===== src/rtl/btn_pulse_pkg.sv =====
// +----------------------------------------------------------------------+
// | btn_pulse_pkg : shared FSM encodings and button indices              |
// | Rev 1.0                                                              |
// +----------------------------------------------------------------------+
`default_nettype none

package btn_pulse_pkg;

  typedef enum logic [1:0] {
    ST_IDLE  = 2'd0,
    ST_PULSE = 2'd1,
    ST_GAP   = 2'd2
  } state_t;

  localparam int BTN_X1  = 0;
  localparam int BTN_X2  = 1;
  localparam int BTN_X3  = 2;
  localparam int NUM_BTN = 3;

  // Isolates the lowest set bit, which is the highest-priority request.
  function automatic logic [NUM_BTN-1:0] lowest_one(input logic [NUM_BTN-1:0] v);
    return v & (~v + {{(NUM_BTN-1){1'b0}}, 1'b1});
  endfunction

endpackage

`default_nettype wire


===== src/rtl/btn_debounce.sv =====
// +----------------------------------------------------------------------+
// | btn_debounce : 2-FF synchronizer + stability counter for one button  |
// | Rev 1.0                                                              |
// +----------------------------------------------------------------------+
`default_nettype none

module btn_debounce #(
  parameter int DB_CYCLES = 1000000
) (
  input  logic clk,
  input  logic rd,
  input  logic i_btn,
  output logic o_stable,
  output logic o_rise
);

  localparam int CW = $clog2(DB_CYCLES + 1);
  localparam logic [CW-1:0] c_cnt_last = CW'(DB_CYCLES - 1);
  localparam logic [CW-1:0] c_one      = CW'(1);

  logic          r_s1;
  logic          r_s2;
  logic          r_stable;
  logic [CW-1:0] r_cnt;
  logic          w_done;

  // The level is accepted on the edge that would bring the count to DB_CYCLES.
  assign w_done = (r_s2 != r_stable) && (r_cnt == c_cnt_last);

  always_ff @(posedge clk or negedge rd) begin
    if (!rd) begin
      r_s1     <= 1'b0;
      r_s2     <= 1'b0;
      r_stable <= 1'b0;
      r_cnt    <= '0;
    end else begin
      r_s1 <= i_btn;
      r_s2 <= r_s1;
      if (r_s2 == r_stable) begin
        r_cnt <= '0;
      end else if (w_done) begin
        r_stable <= r_s2;
        r_cnt    <= '0;
      end else begin
        r_cnt <= r_cnt + c_one;
      end
    end
  end

  assign o_stable = r_stable;
  assign o_rise   = w_done & r_s2;

endmodule

`default_nettype wire


===== src/rtl/btn_pulse_gen.sv =====
// +----------------------------------------------------------------------+
// | btn_pulse_gen : debounced, non-overlapping pulse generator x1/x2/x3  |
// | Optional macro BTN_PULSE_CNT_EN adds pulse_cnt[7:0].  Rev 1.0        |
// +----------------------------------------------------------------------+
`default_nettype none

module btn_pulse_gen
  import btn_pulse_pkg::*;
#(
  parameter int DB_CYCLES = 1000000,
  parameter int PULSE_W   = 1,
  parameter int GAP       = 4
) (
  input  logic       clk,
  input  logic       rd,
  input  logic [2:0] btn,
  output logic       x1,
  output logic       x2,
  output logic       x3,
`ifdef BTN_PULSE_CNT_EN
  output logic [7:0] pulse_cnt,
`endif
  output logic       busy
);

  localparam int CNT_MAX = (PULSE_W > GAP) ? PULSE_W : GAP;
  localparam int CNT_W   = $clog2(CNT_MAX + 1);
  localparam logic [CNT_W-1:0] c_one     = CNT_W'(1);
  localparam logic [CNT_W-1:0] c_pulse_w = CNT_W'(PULSE_W);
  localparam logic [CNT_W-1:0] c_gap     = CNT_W'(GAP);

  logic [NUM_BTN-1:0] w_stable;
  logic [NUM_BTN-1:0] w_rise;
  logic               w_unused_stable;

  for (genvar gi = 0; gi < NUM_BTN; gi++) begin : g_db
    btn_debounce #(.DB_CYCLES(DB_CYCLES)) u_db (
      .clk      (clk),
      .rd       (rd),
      .i_btn    (btn[gi]),
      .o_stable (w_stable[gi]),
      .o_rise   (w_rise[gi])
    );
  end

  assign w_unused_stable = ^w_stable;

  state_t             r_state, w_state_nx;
  logic [CNT_W-1:0]   r_cnt, w_cnt_nx;
  logic [NUM_BTN-1:0] r_pend, w_pend_clr, w_sel;
  logic [NUM_BTN-1:0] r_x, w_x_nx;

  always_ff @(posedge clk or negedge rd) begin
    if (!rd) begin
      r_state <= ST_IDLE;
      r_cnt   <= '0;
      r_pend  <= '0;
      r_x     <= '0;
    end else begin
      r_state <= w_state_nx;
      r_cnt   <= w_cnt_nx;
      // A new rise wins over a same-edge clear so no press is lost.
      r_pend  <= (r_pend & ~w_pend_clr) | w_rise;
      r_x     <= w_x_nx;
    end
  end

  always_comb begin
    w_state_nx = r_state;
    w_cnt_nx   = r_cnt;
    w_x_nx     = r_x;
    w_pend_clr = '0;
    w_sel      = lowest_one(r_pend);
    case (r_state)
      ST_IDLE: begin
        if (|r_pend) begin
          w_pend_clr = w_sel;
          w_x_nx     = w_sel;
          w_state_nx = ST_PULSE;
          w_cnt_nx   = c_one;
        end
      end
      ST_PULSE: begin
        if (r_cnt == c_pulse_w) begin
          w_x_nx     = '0;
          w_state_nx = ST_GAP;
          w_cnt_nx   = c_one;
        end else begin
          w_cnt_nx = r_cnt + c_one;
        end
      end
      ST_GAP: begin
        w_x_nx = '0;
        if (r_cnt == c_gap) begin
          w_state_nx = ST_IDLE;
          w_cnt_nx   = '0;
        end else begin
          w_cnt_nx = r_cnt + c_one;
        end
      end
      default: begin
        w_state_nx = ST_IDLE;
        w_cnt_nx   = '0;
        w_x_nx     = '0;
      end
    endcase
  end

`ifdef BTN_PULSE_CNT_EN
  logic [7:0] r_pulse_cnt;

  always_ff @(posedge clk or negedge rd) begin
    if (!rd) begin
      r_pulse_cnt <= 8'd0;
    end else if ((r_state == ST_IDLE) && (w_state_nx == ST_PULSE)) begin
      r_pulse_cnt <= r_pulse_cnt + 8'd1;
    end
  end

  assign pulse_cnt = r_pulse_cnt;
`endif

  assign x1   = r_x[BTN_X1];
  assign x2   = r_x[BTN_X2];
  assign x3   = r_x[BTN_X3];
  assign busy = (r_state != ST_IDLE) || (|r_pend);

endmodule

`default_nettype wire


===== config.mk =====
export PLATFORM = asap7
export DESIGN_NAME = btn_pulse_gen
export DESIGN_NICKNAME = d
export VERILOG_FILES = /design/src/rtl/btn_pulse_pkg.sv /design/src/rtl/btn_debounce.sv /design/src/rtl/btn_pulse_gen.sv
export SDC_FILE = /design/constraint.sdc
export NUM_CORES = 1
export LEC_CHECK = 0
export ABC_CLOCK_PERIOD_IN_PS = 637
export BUFFER_PORTS_ARGS = -buffer_cell BUFx4_ASAP7_75t_R
export CAP_MARGIN = 20
export CORE_MARGIN = 1.2
export CORE_UTILIZATION = 30
export CORNER = WC
export CTS_CLUSTER_DIAMETER = 20
export DETAILED_ROUTE_END_ITERATION = 10
export GPL_TIMING_DRIVEN = 1
export PLACE_DENSITY = 0.53
export SLEW_MARGIN = 20
export SYNTH_ARGS = -nofsm -noshare
export SYNTH_HDL_FRONTEND = slang
export SYNTH_SLANG_ARGS = --single-unit
export TNS_END_PERCENT = 50

===== constraint.sdc =====
# times in ps, capacitances in fF
create_clock -name clk -period 637 [get_ports clk]
set_input_delay 63.7 -clock clk [delete_from_list [all_inputs] [get_ports clk]]
set_output_delay 63.7 -clock clk [all_outputs]
set_load 10 [all_outputs]

== Word-level counts from Yosys, hierarchy flattened ==
Cells that the tools add are included.
Word-level totals
  register bits after elaboration: 80
  input bits: 5
  output and inout port bits: 4
  logic and storage cells: 79
Operators by class
  add/sub/neg operators: 5
  equality and inequality tests: 16
  multiplexer cells: 19
  bitwise gates (word level): 11
  reduce and logical (&&, ||, !) cells: 12
Operators with widths (count)
  two-way mux 20 bit: 6
  adder 20 x 1 -> 20 bit (second input constant): 3
  == test 20 bit (second input constant): 3
  two-way mux 3 bit: 7
  one-hot mux 3 bit (3 select lines): 1
  AND reduction 2 bit: 4
  adder 3 x 1 -> 3 bit (second input constant): 2
  bitwise AND 3 bit: 2
  two-way mux 2 bit: 3
  inequality test 2 bit (second input constant): 3
  NOT 3 bit: 2
  one-hot mux 2 bit (3 select lines): 1
  one-hot mux 3 bit (2 select lines): 1
  bitwise AND 1 bit: 3
  == test 1 bit: 3
  == test 3 x 1 -> 1 bit (second input constant): 1
  == test 3 bit (second input constant): 1
  logical AND 1 bit: 3
  inequality test 1 bit: 3
  NOT 1 bit: 3
  bitwise OR 3 bit: 1
  AND reduction 3 bit: 1
  OR reduction 3 bit: 1
  == test 2 x 1 -> 1 bit (second input constant): 1
  4 further kinds: 4

== Depth between registers and ports, before layout ==
Gate-level depths: netlist of run 1.
  word-level depth: 8
  depth in mapped cells: 7
  mapped depth without buffers: 5

== Modules after synthesis ==
A second synthesis of run 1 with hierarchy kept.
Unflattened totals
  cell total of the unflattened synthesis: 390
  area total of the unflattened synthesis: 59.851 sq um
Modules (own cells, without submodules)
  btn_debounce: times used 3, cells an instance 107, area an instance 16.854 sq um, sequential area each 8.719 sq um
  btn_pulse_gen: times used 1, cells an instance 69, area an instance 9.287 sq um, sequential area each 4.170 sq um

== Worst setup path before layout of run 1 ==
No wires, ideal clock.
  path kind: reg-to-reg
  start point: register g_db[1].u_db.r_cnt[0]
  end point: register g_db[1].u_db.r_cnt[18]
  library setup time: 36.0 ps
  arrival time: 451.5 ps
  data required time: 601.0 ps
  slack: 149.5 ps
  stages on the path, launching flop included: 6
  path buffers: 0
  clock period less this slack: 487.5 ps
  path through: DFFASRHQNx1 > OR5x2 > OR4x2 > OR5x1 > NAND2x1 > AND4x2
On the way
  word-level cells in the longest chain between the ends: 4
  elaborated cells on any way between the ends: 5
  those cells by class: add/sub: 1; eq/ne: 1; mux: 2; reduce/logical: 1
Ends and longest elaborated chain
  start: declaration: line btn_debounce.sv:24  | logic [CW-1:0] r_cnt;
  start signal: assignment: line btn_debounce.sv:45  | r_cnt <= r_cnt + c_one;
  parallel branches: the longest is 2 deep, another holds adder 20 x 1 -> 20 bit
  two-way mux 20 bit (*): line btn_debounce.sv:41  | end else if (w_done) begin
  two-way mux 20 bit (*): line btn_debounce.sv:39  | if (r_s2 == r_stable) begin
Mark *: on every way between the ends.
A chain may end at the register's enable or synchronous reset.

== Final worst setup path of run 1 ==
  start point: register g_db[2].u_db.r_cnt[0]
  end point: register g_db[2].u_db.r_cnt[19]
On the way
  word-level cells in the longest chain between the ends: 4
  elaborated cells on any way between the ends: 5
  those cells by class: add/sub: 1; eq/ne: 1; mux: 2; reduce/logical: 1
Ends and longest elaborated chain (line)
  start: declaration: btn_debounce.sv:24
  start signal: assignment: btn_debounce.sv:45
  parallel branches: the longest is 2 deep, another holds adder 20 x 1 -> 20 bit
  two-way mux 20 bit (*): btn_debounce.sv:41
  two-way mux 20 bit (*): btn_debounce.sv:39
Marks and branches as above.

==> impl_metrics.csv, run 1 <==
group,metric,value,unit
run_status,status,"finished, final reports clean",
power_and_ir_drop,p_int,112.6,µW
timing,tightest_slew,121.7,ps
yosys,mappedNetlistArea,56.28,µm²
finish,drive_gt1_share,21.43,%
finish,layout-area-overhead-vs-synth,16.94,%
job,max_cap_violations,0,
yosys,synth_area_per_cell,0.1572,µm²
global_route,grt_max_degree,64,
clocking,ctsRootBufferMaster,"BUFx4",
clocking,clock_latency,94,ps
yosys,synthDistinctLibCells,32,
timing,period_share,80.08,%
route,wire_per_inst,1.553,µm
setup_path,path_class,"reg2reg",
route,wl_m4,47,µm
clocking,post-cts-setup-buffers,0,
timing,slew_headroom,61.98,%
min_path,hold_class,"in2async",
floorplan,core_area,183.7,µm²
yosys,yosysMostFrequentCell,"DFFASRHQNx1",
yosys,synth.largest_area_cell,"DFFASRHQNx1",
power_and_ir_drop,power_density,2466,nW/µm²
setup_path,required,704,ps
global_route,grt_pass1_wl,1.469,mm
timing,rsz0062_at_grt,"false",
route,postRouteAntennaNets,0,
yosys,synth_top_area_share,53.89,%
route,via_count,3463,
route,wl_m2,375,µm
yosys,yosys.area_share.simple,29.17,%
yosys,synth_xor_xnor_area_share,5.155,%
global_route,first_global_vias,3116,
floorplan,die_h,16.10,µm
clocking,clockBufferDepth,2,
setup_path,end_kind,"flop",
timing,tns,0,ps
timing,setup_viol,0,
route,wl_m3,437,µm
power_and_ir_drop,clkPwrFrac,49.3,%
route,drt_iter0_markers,75,
route,top_layer,"M5",
timing,fin_worst_skew,6.504,ps
power_and_ir_drop,finalPower,162.3,µW
clocking,clk_pin_slew,38,ps
setup_path,crit_arrival,577,ps
finish,layout.nets,462,
placement,dp_hpwl,595.6,µm
yosys,synth_common_cells,"80 x DFFASRHQNx1, 39 x AND3x1, 39 x NAND2x1",
placement,portBuffers,8,
clocking,htree_num_levels,3,
floorplan,start_util,30.64,%
clocking,cts.sinks,80,
clocking,cts_buffers,9,
yosys,seq_area_frac_synth,53.89,%
yosys,synth-main-ff-cell,"DFFASRHQNx1",
timing,finalCriticalPeriod,510.1,ps
global_route,grtUsageTotal,4.310,%
yosys,yosys-top-cells-area,"DFFASRHQNx1 54%, AND3x1 6.1%, NAND2x1 6.1%, OR3x1 4.4%, XOR2x2 3.4%",
global_route,overflow,0,
power_and_ir_drop,ir_drop,0.0008754,V
floorplan,die-width,16.10,µm
power_and_ir_drop,p_leak,0.6412,µW
route,drt_pass1_iterations,3,
floorplan,fp.dieArea,259.1,µm²
route,wl,873,µm
setup_path,cp_max_fo,8,
floorplan,boundaryPins,9,
clocking,cts_tree,"built",
yosys,syn_inst,358,
yosys,synth_comb_area_leader,"simple AND/OR/NAND/NOR gates",
yosys,synthAdderAreaFrac,0,%
yosys,yosysWarnings,1,
finish,diodes,0,
setup_path,start_kind,"flop",
power_and_ir_drop,switching_share,30.25,%
yosys,synth_seq_cells,80,
route,post-route-drc-count,0,
placement,gp_congestion,0.5125,
timing,drv_slew,0,
power_and_ir_drop,power.switching,49.09,µW
floorplan,rows,50,
yosys,async_flop_share,100.0,%
route,vias_per_cell,6.162,
timing,max_freq,1.960,GHz
yosys,synth_compound_area_share,7.927,%
power_and_ir_drop,seqPwrFrac,43.0,%
timing,hold_viol_final,0,
power_and_ir_drop,combPwrFrac,7.7,%
-- cell families after synthesis --
logic type	after synthesis
XOR/XNOR	18
buffers and inverters	40
AO/OA/AOI/OAI	40
flip-flops	80
other	1
AND/OR/NAND/NOR	179
-- timing repair --
| item | in CTS | in global routing |
|---|---|---|
| resized for setup | 0 | 0 |
| hold endpoints to repair | 3 | 18 |
| hold buffers | 5 | 3 |
-- layout make-up --
class	count	area (µm²)
clock buffer	13	1.677
clock inverter	3	0.2479
fill	884	117.9
inverter	30	1.312
multi-input combinational	237	23.78
sequential	80	30.33
tap	100	2.916
tie	80	3.499
timing repair buffer	19	2.056
-- power by group through the flow --
stage | Clock [µW] | Combinational (µW) | Sequential [µW]
2_1_floorplan | 0 | 7.73 | 71.7
3_3_place_gp | 0 | 10.9 | 71.8
3_5_place_dp | 0 | 10.9 | 71.9
4_1_cts | 82.4 | 11.4 | 69.8
5_1_grt | 86.1 | 13.5 | 69.8
6_report | 80.0 | 12.5 | 69.8
-- layer usage --
layer | vias to the layer above | GRT usage [%]
M2 | 2005 | 9.967
M7 | - | 0
M6 | 0 | 0
M5 | 0 | 0.9835
M3 | 103 | 8.175
M4 | 17 | 2.026
M1 | 1338 | -
-- worst paths after layout --
check,start,end,slack (ps),depth (start not counted)
hold reg to reg,g_db[2].u_db.r_s1,g_db[2].u_db.r_s2,68,1
setup / recovery,g_db[2].u_db.r_cnt[0],g_db[2].u_db.r_cnt[19],127,5
setup reg to reg,g_db[2].u_db.r_cnt[0],g_db[2].u_db.r_cnt[19],127,5
min in group clk,btn[2],g_db[2].u_db.r_s1,31,3
max in group asynchronous,rd,g_db[2].u_db.r_cnt[12],543,4
hold / removal,rd,g_db[1].u_db.r_cnt[17],19,3
-- flip-flops by register name, summed over array words and instances (netlist names) --
signal / flops
r_x: 3
g_db.u_db.r_s2: 3
g_db.u_db.r_s1: 3
r_cnt: 3
g_db.u_db.r_cnt: 60
r_state: 2
g_db.u_db.o_stable: 3
r_pend: 3
-- critical path, stage by stage (launching register included) --
cell and delay (ps):
DFFASRHQNx1 120, OR5x1 117, OR3x1 92, OR4x1 85, OAI21x1 24, AND3x2 43
-- through the flow --
step / util [%] / hold slack, ps / setup WS [ps] / std cells / area, µm²
floorplan: - / 35.45 / 149.5 / 437 / 59.73
global placement: 34.14 / 68.17 / 134.2 / 536 / 62.72
detailed placement: 34.14 / 68.25 / 130.0 / 536 / 62.72
CTS: 35.39 / 0.9612 / 126.8 / 557 / 65.01
global route: 35.83 / 9.484 / 105.5 / 562 / 65.81
finish: 35.83 / 18.54 / 126.9 / 562 / 65.81
-- layout by cell type (no fill, tap or decap), types with 2 or more instances in the layout --
master        n
AND2x2       18
DFFASRHQNx1  80
AND3x1       39
BUFx4        17
OAI22x1       4
AOI21x1       2
XOR2x2       12
TIEHIx1      80
OR4x2         2
NOR2x1        8
AO21x1        8
BUFx2         9
NAND2x1      39
OR4x1        12
XNOR2x2       5
OA21x2        8
AND4x2        2
INVx3         2
AND4x1        9
OAI21x1      15
OR3x1        28
BUFx10        2
INVx1        30
OR2x2        12
OR2x4         2
BUFx8         2
OR5x1         5
No activity file was read; power rests on OpenSTA's default activity.
==> run 2, diff against run 1 <==
ABC_CLOCK_PERIOD_IN_PS = 510   (was 637)
clock period = 510 ps   (was 637 ps; I/O delays follow)
==> run 2 against run 1 <==
Non-clock buffer count up 13. Critical endpoint is now g_db[1].u_db.r_cnt[18]. Setup slack worse by 110 ps. Clock-buffer cell count unchanged. Clock power up 20%. Highest routed layer unchanged. Global-route usage up 0.16 points. Critical path type unchanged. Wire length up 3.0%. Combinational power up 29%. Critical path depth unchanged.
==> impl_metrics.csv, run 2 (synthesis gave the netlist of run 1 again) <==
group,metric,value,unit
floorplan,die-width,16.10,µm
timing,hold_viol_final,0,
setup_path,cp_max_fo,7,
clocking,clockBufferDepth,2,
setup_path,cpPeakStageDelay,107,ps
global_route,grt_max_degree,56,
placement,place_area,63.86,µm²
finish,stdcell_area,66.27,µm²
setup_path,path_cells,"OR5x2, OR4x2, OR5x1, NAND2x1, AND4x2",
timing,slew_headroom,34.98,%
power_and_ir_drop,combPwrFrac,8.1,%
setup_path,required,575,ps
power_and_ir_drop,seqPwrFrac,43.4,%
clocking,clk_pin_slew,37,ps
finish,regMostFlops,"g_db.u_db.r_cnt",
finish,fillers,868,
setup_path,start_kind,"flop",
floorplan,boundaryPins,9,
timing,finalCriticalPeriod,490.2,ps
floorplan,start_util,30.64,%
placement,portBuffers,8,
clocking,clock_latency,94,ps
timing,rsz0062_at_grt,"false",
setup_path,critPathTopFamily,"simple AND/OR/NAND/NOR gates",
clocking,cts.sinks,80,
clocking,cts_tree,"built",
run_status,status,"finished, final reports clean",
setup_path,path_class,"reg2reg",
route,postRouteAntennaNets,0,
timing,fin_worst_skew,6.435,ps
power_and_ir_drop,power_density,3000,nW/µm²
finish,utilization,36.07,%
setup_path,timing.rr.start,"g_db[1].u_db.r_cnt[3]",
route,wire_per_inst,1.563,µm
floorplan,core_area,183.7,µm²
finish,final_cells,575,
route,drt_iter0_markers,59,
global_route,first_global_vias,3313,
finish,final_cell_mix,"80 x DFFASRHQNx1, 80 x TIEHIx1, 39 x AND3x1, 39 x NAND2x1, 30 x INVx1",
finish,layout.nets,475,
power_and_ir_drop,ir_drop,0.001025,V
setup_path,crit_arrival,556,ps
timing,max_freq,2.040,GHz
global_route,grtUsageTotal,4.474,%
setup_path,crit_path_start,"g_db[1].u_db.r_cnt[3]",
timing,period_share,96.12,%
floorplan,rows,50,
global_route,overflow,0,
power_and_ir_drop,switching_share,31.37,%
floorplan,fp.dieArea,259.1,µm²
timing,hold_ws,12.68,ps
finish,drive_gt1_share,23.58,%
clocking,ctsRootBufferMaster,"BUFx4",
min_path,hold_class,"in2async",
route,post-route-drc-count,0,
timing,setup_viol,0,
setup_path,end_kind,"flop",
global_route,grt_pass1_wl,1.543,mm
setup_path,worst-path-buf-inv,0,
power_and_ir_drop,power.switching,62.38,µW
route,via_count,3490,
route,drt_pass1_iterations,3,
placement,dp_hpwl,603.9,µm
timing,tns,0,ps
route,wl,899,µm
finish,layout-area-overhead-vs-synth,17.75,%
setup_path,cpMaxStageDelayCell,"DFFASRHQNx1",
power_and_ir_drop,clkPwrFrac,48.5,%
power_and_ir_drop,p_leak,0.6479,µW
job,max_cap_violations,0,
finish,diodes,0,
finish,largest_reg_flops,60,
clocking,cts_buffers,9,
timing,tightest_slew,208.1,ps
placement,placed_cells,551,
route,vias_per_cell,6.070,
placement,gp_congestion,0.5139,
floorplan,die_h,16.10,µm
clocking,htree_num_levels,3,
power_and_ir_drop,p_int,135.8,µW
timing,drv_slew,0,
## run 2: changes by cell type in the layout (fill, tap and decap cells not counted), sizes merged
| cell | previous run | this run |
|---|---|---|
| BUF | 32 | 45 |
## run 2: layout make-up
cell class,instances,area (µm²),share of cell area (%)
Clock buffer,13,1.545,2.332
Clock inverter,3,0.2770,0.4180
Inverter,30,1.312,1.980
Multi-Input combinational cell,237,23.78,35.89
Sequential cell,80,30.33,45.76
Tap cell,100,2.916,4.400
Tie cell,80,3.499,5.281
Timing Repair Buffer,32,2.610,3.938
## run 2: power groups by stage
stage               Sequential [µW]  Clock [µW]  Combinational, µW
finish                         86.3        96.4               16.1
floorplan                      89.5           0               9.54
CTS                            86.3        99.8               16.2
global route                   86.3         104               17.4
detailed placement             89.0           0               15.4
global placement               88.9           0               15.4
## run 2: what timing repair did
action                                  4_1_cts  5_1_grt
hold buffers                                  7        0
setup buffers                                 0        1
endpoints found under the setup margin        0        1
endpoints found under the hold margin        32        0
gates resized for setup                       0        0
## run 2: final timing paths
kind                                               end  slack [ps]  cells after the start
max in group asynchronous        g_db[1].u_db.r_cnt[1]         339                      3
worst min register to register       g_db[2].u_db.r_s2          69                      1
worst max register to register  g_db[1].u_db.r_cnt[18]          20                      5
worst max-delay path            g_db[1].u_db.r_cnt[18]          20                      5
min in group clk                     g_db[2].u_db.r_s1          19                      3
worst min-delay path            g_db[1].u_db.r_cnt[11]          13                      2
## run 2: layer usage
layer  wire length, µm  vias up  global-route usage (%)
M1                   -     1364                       -
M2                 391     2022                   10.42
M3                 447       90                   8.601
M4                  45       14                   1.726
M5                  14        0                   1.171
M6                   0        0                       0
M7                   0        -                       0
## run 2: per-stage QoR
stage | worst slack [ps] | power (µW)
6_report | 19.81 | 198.8
5_1_grt | 0.6369 | 208.1
3_5_place_dp | 23.72 | 104.4
2_1_floorplan | 22.45 | 99.04
4_1_cts | 14.43 | 202.3
3_3_place_gp | 26.73 | 104.3
## run 2: worst reg2reg max path, delay by kind of cell, from the launching register on
kind	cells	stage delay, ps
flops	1	107
simple gates	5	357
==> run 3, diff against run 2 <==
ABC_AREA = 1   (was unset)
ABC_CLOCK_PERIOD_IN_PS = unset   (was 510)
PLACE_DENSITY = 0.52   (was 0.53)
==> run 3 against run 2 <==
Global-route usage down 0.098 points. Design area is 14% higher. Critical endpoint is now busy. Highest routed layer unchanged. Final cell count up 17%.
==> impl_metrics.csv, run 3 <==
group,metric,value,unit
clocking,clockBufferDepth,2,
global_route,first_global_vias,3640,
finish,regMostFlops,"g_db.u_db.r_cnt",
yosys,synth_common_cells,"80 x DFFASRHQNx1, 70 x INVx1, 68 x NOR2x1",
clocking,clk_pin_slew,35,ps
setup_path,start_kind,"flop",
yosys,synth_area_per_cell,0.1433,µm²
timing,slew_headroom,40.18,%
route,post-route-drc-count,0,
finish,diodes,0,
finish,layout-area-overhead-vs-synth,14.34,%
finish,layout.nets,564,
power_and_ir_drop,p_leak,0.6873,µW
yosys,seq_area_frac_synth,46.10,%
placement,portBuffers,8,
global_route,grtUsageTotal,4.376,%
yosys,synthDistinctLibCells,28,
setup_path,reg2reg_slack,105,ps
clocking,cts_tree,"built",
floorplan,boundaryPins,9,
yosys,synth_comb_area_leader,"simple AND/OR/NAND/NOR gates",
floorplan,fp.dieArea,296.1,µm²
setup_path,worst_r2r_endpoint,"g_db[1].u_db.r_cnt[14]",
finish,drive_gt1_share,16.31,%
yosys,yosys-top-cells-area,"DFFASRHQNx1 46%, NOR2x1 9.0%, NAND2x1 8.8%, AND3x1 5.1%, INVx1 4.7%",
route,vias_per_cell,5.784,
setup_path,required,459,ps
timing,fin_worst_skew,7.610,ps
route,drt_pass1_iterations,3,
yosys,syn_inst,459,
yosys,async_flop_share,100.0,%
finish,largest_reg_flops,60,
timing,rsz0062_at_grt,"false",
yosys,yosysWarnings,1,
finish,final_cell_mix,"80 x DFFASRHQNx1, 80 x TIEHIx1, 70 x INVx1",
power_and_ir_drop,ir_drop,0.001080,V
timing,hold_viol_final,0,
route,wl_m4,56,µm
clocking,cts_buffers,9,
clocking,htree_num_levels,3,
timing,setup_viol,0,
setup_path,end_kind,"output port",
timing,finalCriticalPeriod,475.6,ps
floorplan,core_area,214.9,µm²
job,max_cap_violations,0,
yosys,synthAdderAreaFrac,0,%
floorplan,die-width,17.21,µm
clocking,cts.sinks,80,
timing,period_share,93.26,%
placement,dp_hpwl,748.3,µm
route,postRouteAntennaNets,0,
setup_path,rr_worst_depth,6,
yosys,synth_seq_cells,80,
route,wire_per_inst,1.510,µm
yosys,mappedNetlistArea,65.79,µm²
timing,drv_slew,0,
yosys,yosysMostFrequentCell,"DFFASRHQNx1",
route,via_count,3887,
route,wl_m2,426,µm
yosys,synth_xor_xnor_area_share,5.363,%
setup_path,path_class,"reg2out",
yosys,yosys.area_share.simple,34.00,%
timing,tns,0,ps
placement,gp_congestion,0.5243,
yosys,synth_top_area_share,46.10,%
yosys,synth-main-ff-cell,"DFFASRHQNx1",
finish,fillers,1035,
floorplan,start_util,30.61,%
clocking,clock_latency,95,ps
min_path,hold_class,"in2async",
setup_path,crit_arrival,425,ps
timing,max_freq,2.102,GHz
clocking,ctsRootBufferMaster,"BUFx4",
power_and_ir_drop,power_density,2643,nW/µm²
floorplan,rows,54,
finish,stdcell_area,75.22,µm²
floorplan,die_h,17.21,µm
timing,tightest_slew,191.4,ps
placement,place_area,72.80,µm²
yosys,synth_compound_area_share,8.843,%
setup_path,timing.rr.start,"g_db[1].u_db.r_s2",
yosys,synth.largest_area_cell,"DFFASRHQNx1",
route,wl_m3,517,µm
setup_path,cp_max_fo,6,
global_route,grt_max_degree,52,
power_and_ir_drop,finalPower,198.8,µW
route,wl,1.015,mm
timing,hold_ws,14.86,ps
global_route,overflow,0,
route,drt_iter0_markers,71,
run_status,status,"finished, final reports clean",
global_route,grt_pass1_wl,1.707,mm
==> run 3: logic make-up after synthesis <==
kind of cell | after synthesis
compound gates | 51
xor+xnor | 22
buf+inv | 79
flops | 80
other cells | 1
simple gates | 226
==> run 3: worst max path at each step <==
stage               slack, ps  depth (start not counted)                      to               from
floorplan                 114                          5              r_state[0]         r_state[1]
detailed placement        105                          6  g_db[1].u_db.r_cnt[18]  g_db[1].u_db.r_s2
global route                8                          5                    busy         r_state[1]
CTS                         9                          5                    busy         r_state[1]
finish                     34                          5                    busy         r_state[1]
global placement          109                          6  g_db[1].u_db.r_cnt[16]  g_db[1].u_db.r_s2
==> run 3: where the power goes <==
part | internal [µW] | switching [µW] | leakage [µW]
registers | 84.7 | 1.81 | 0.150
logic | 3.80 | 10.6 | 0.506
clock network | 49.1 | 48.0 | 0.0315
==> run 3: cell type report <==
| type | instances | area (µm²) | share of cell area [%] |
|---|---|---|---|
| Inverter | 72 | 3.178 | 4.226 |
| Sequential cell | 80 | 30.33 | 40.32 |
| Timing Repair Buffer | 17 | 1.531 | 2.035 |
| Clock buffer | 15 | 1.750 | 2.326 |
| Multi-Input combinational cell | 299 | 31.71 | 42.16 |
| Clock inverter | 1 | 0.07290 | 0.09692 |
| Tie cell | 80 | 3.499 | 4.652 |
| Tap cell | 108 | 3.149 | 4.187 |
==> run 3: worst max-delay path, cell delays in order, from the launching register on <==
cell and delay (ps):
DFFASRHQNx1 100, AND2x2 53, AND3x1 51, AND2x2 43, INVx1 32, BUFx4f 50
==> run 3: layer usage <==
metal / up-vias / GRT usage, % / part of all wire (%)
M1: 1549 / - / -
M2: 2217 / 9.573 / 42
M3: 107 / 8.980 / 51
M4: 14 / 1.733 / 5.5
M5: 0 / 1.026 / 1.5
M6: 0 / 0 / 0
M7: - / 0 / 0
==> run 3: timing repair <==
| action | 4_1_cts | 5_1_grt |
|---|---|---|
| setup endpoints to repair | 0 | 1 |
| hold endpoints to repair | 51 | 0 |
| setup buffers | 0 | 1 |
| resized for setup | 0 | 1 |
| hold buffers | 7 | 0 |
==> run 3: metrics by stage <==
step	setup slack [ps]	cells	util (%)
final	34.35	672	35.00
after global routing	7.573	672	35.00
after CTS	9.249	671	34.95
after detailed placement	104.6	648	33.87
after global placement	108.6	648	33.87
after floorplan	114.1	538	-
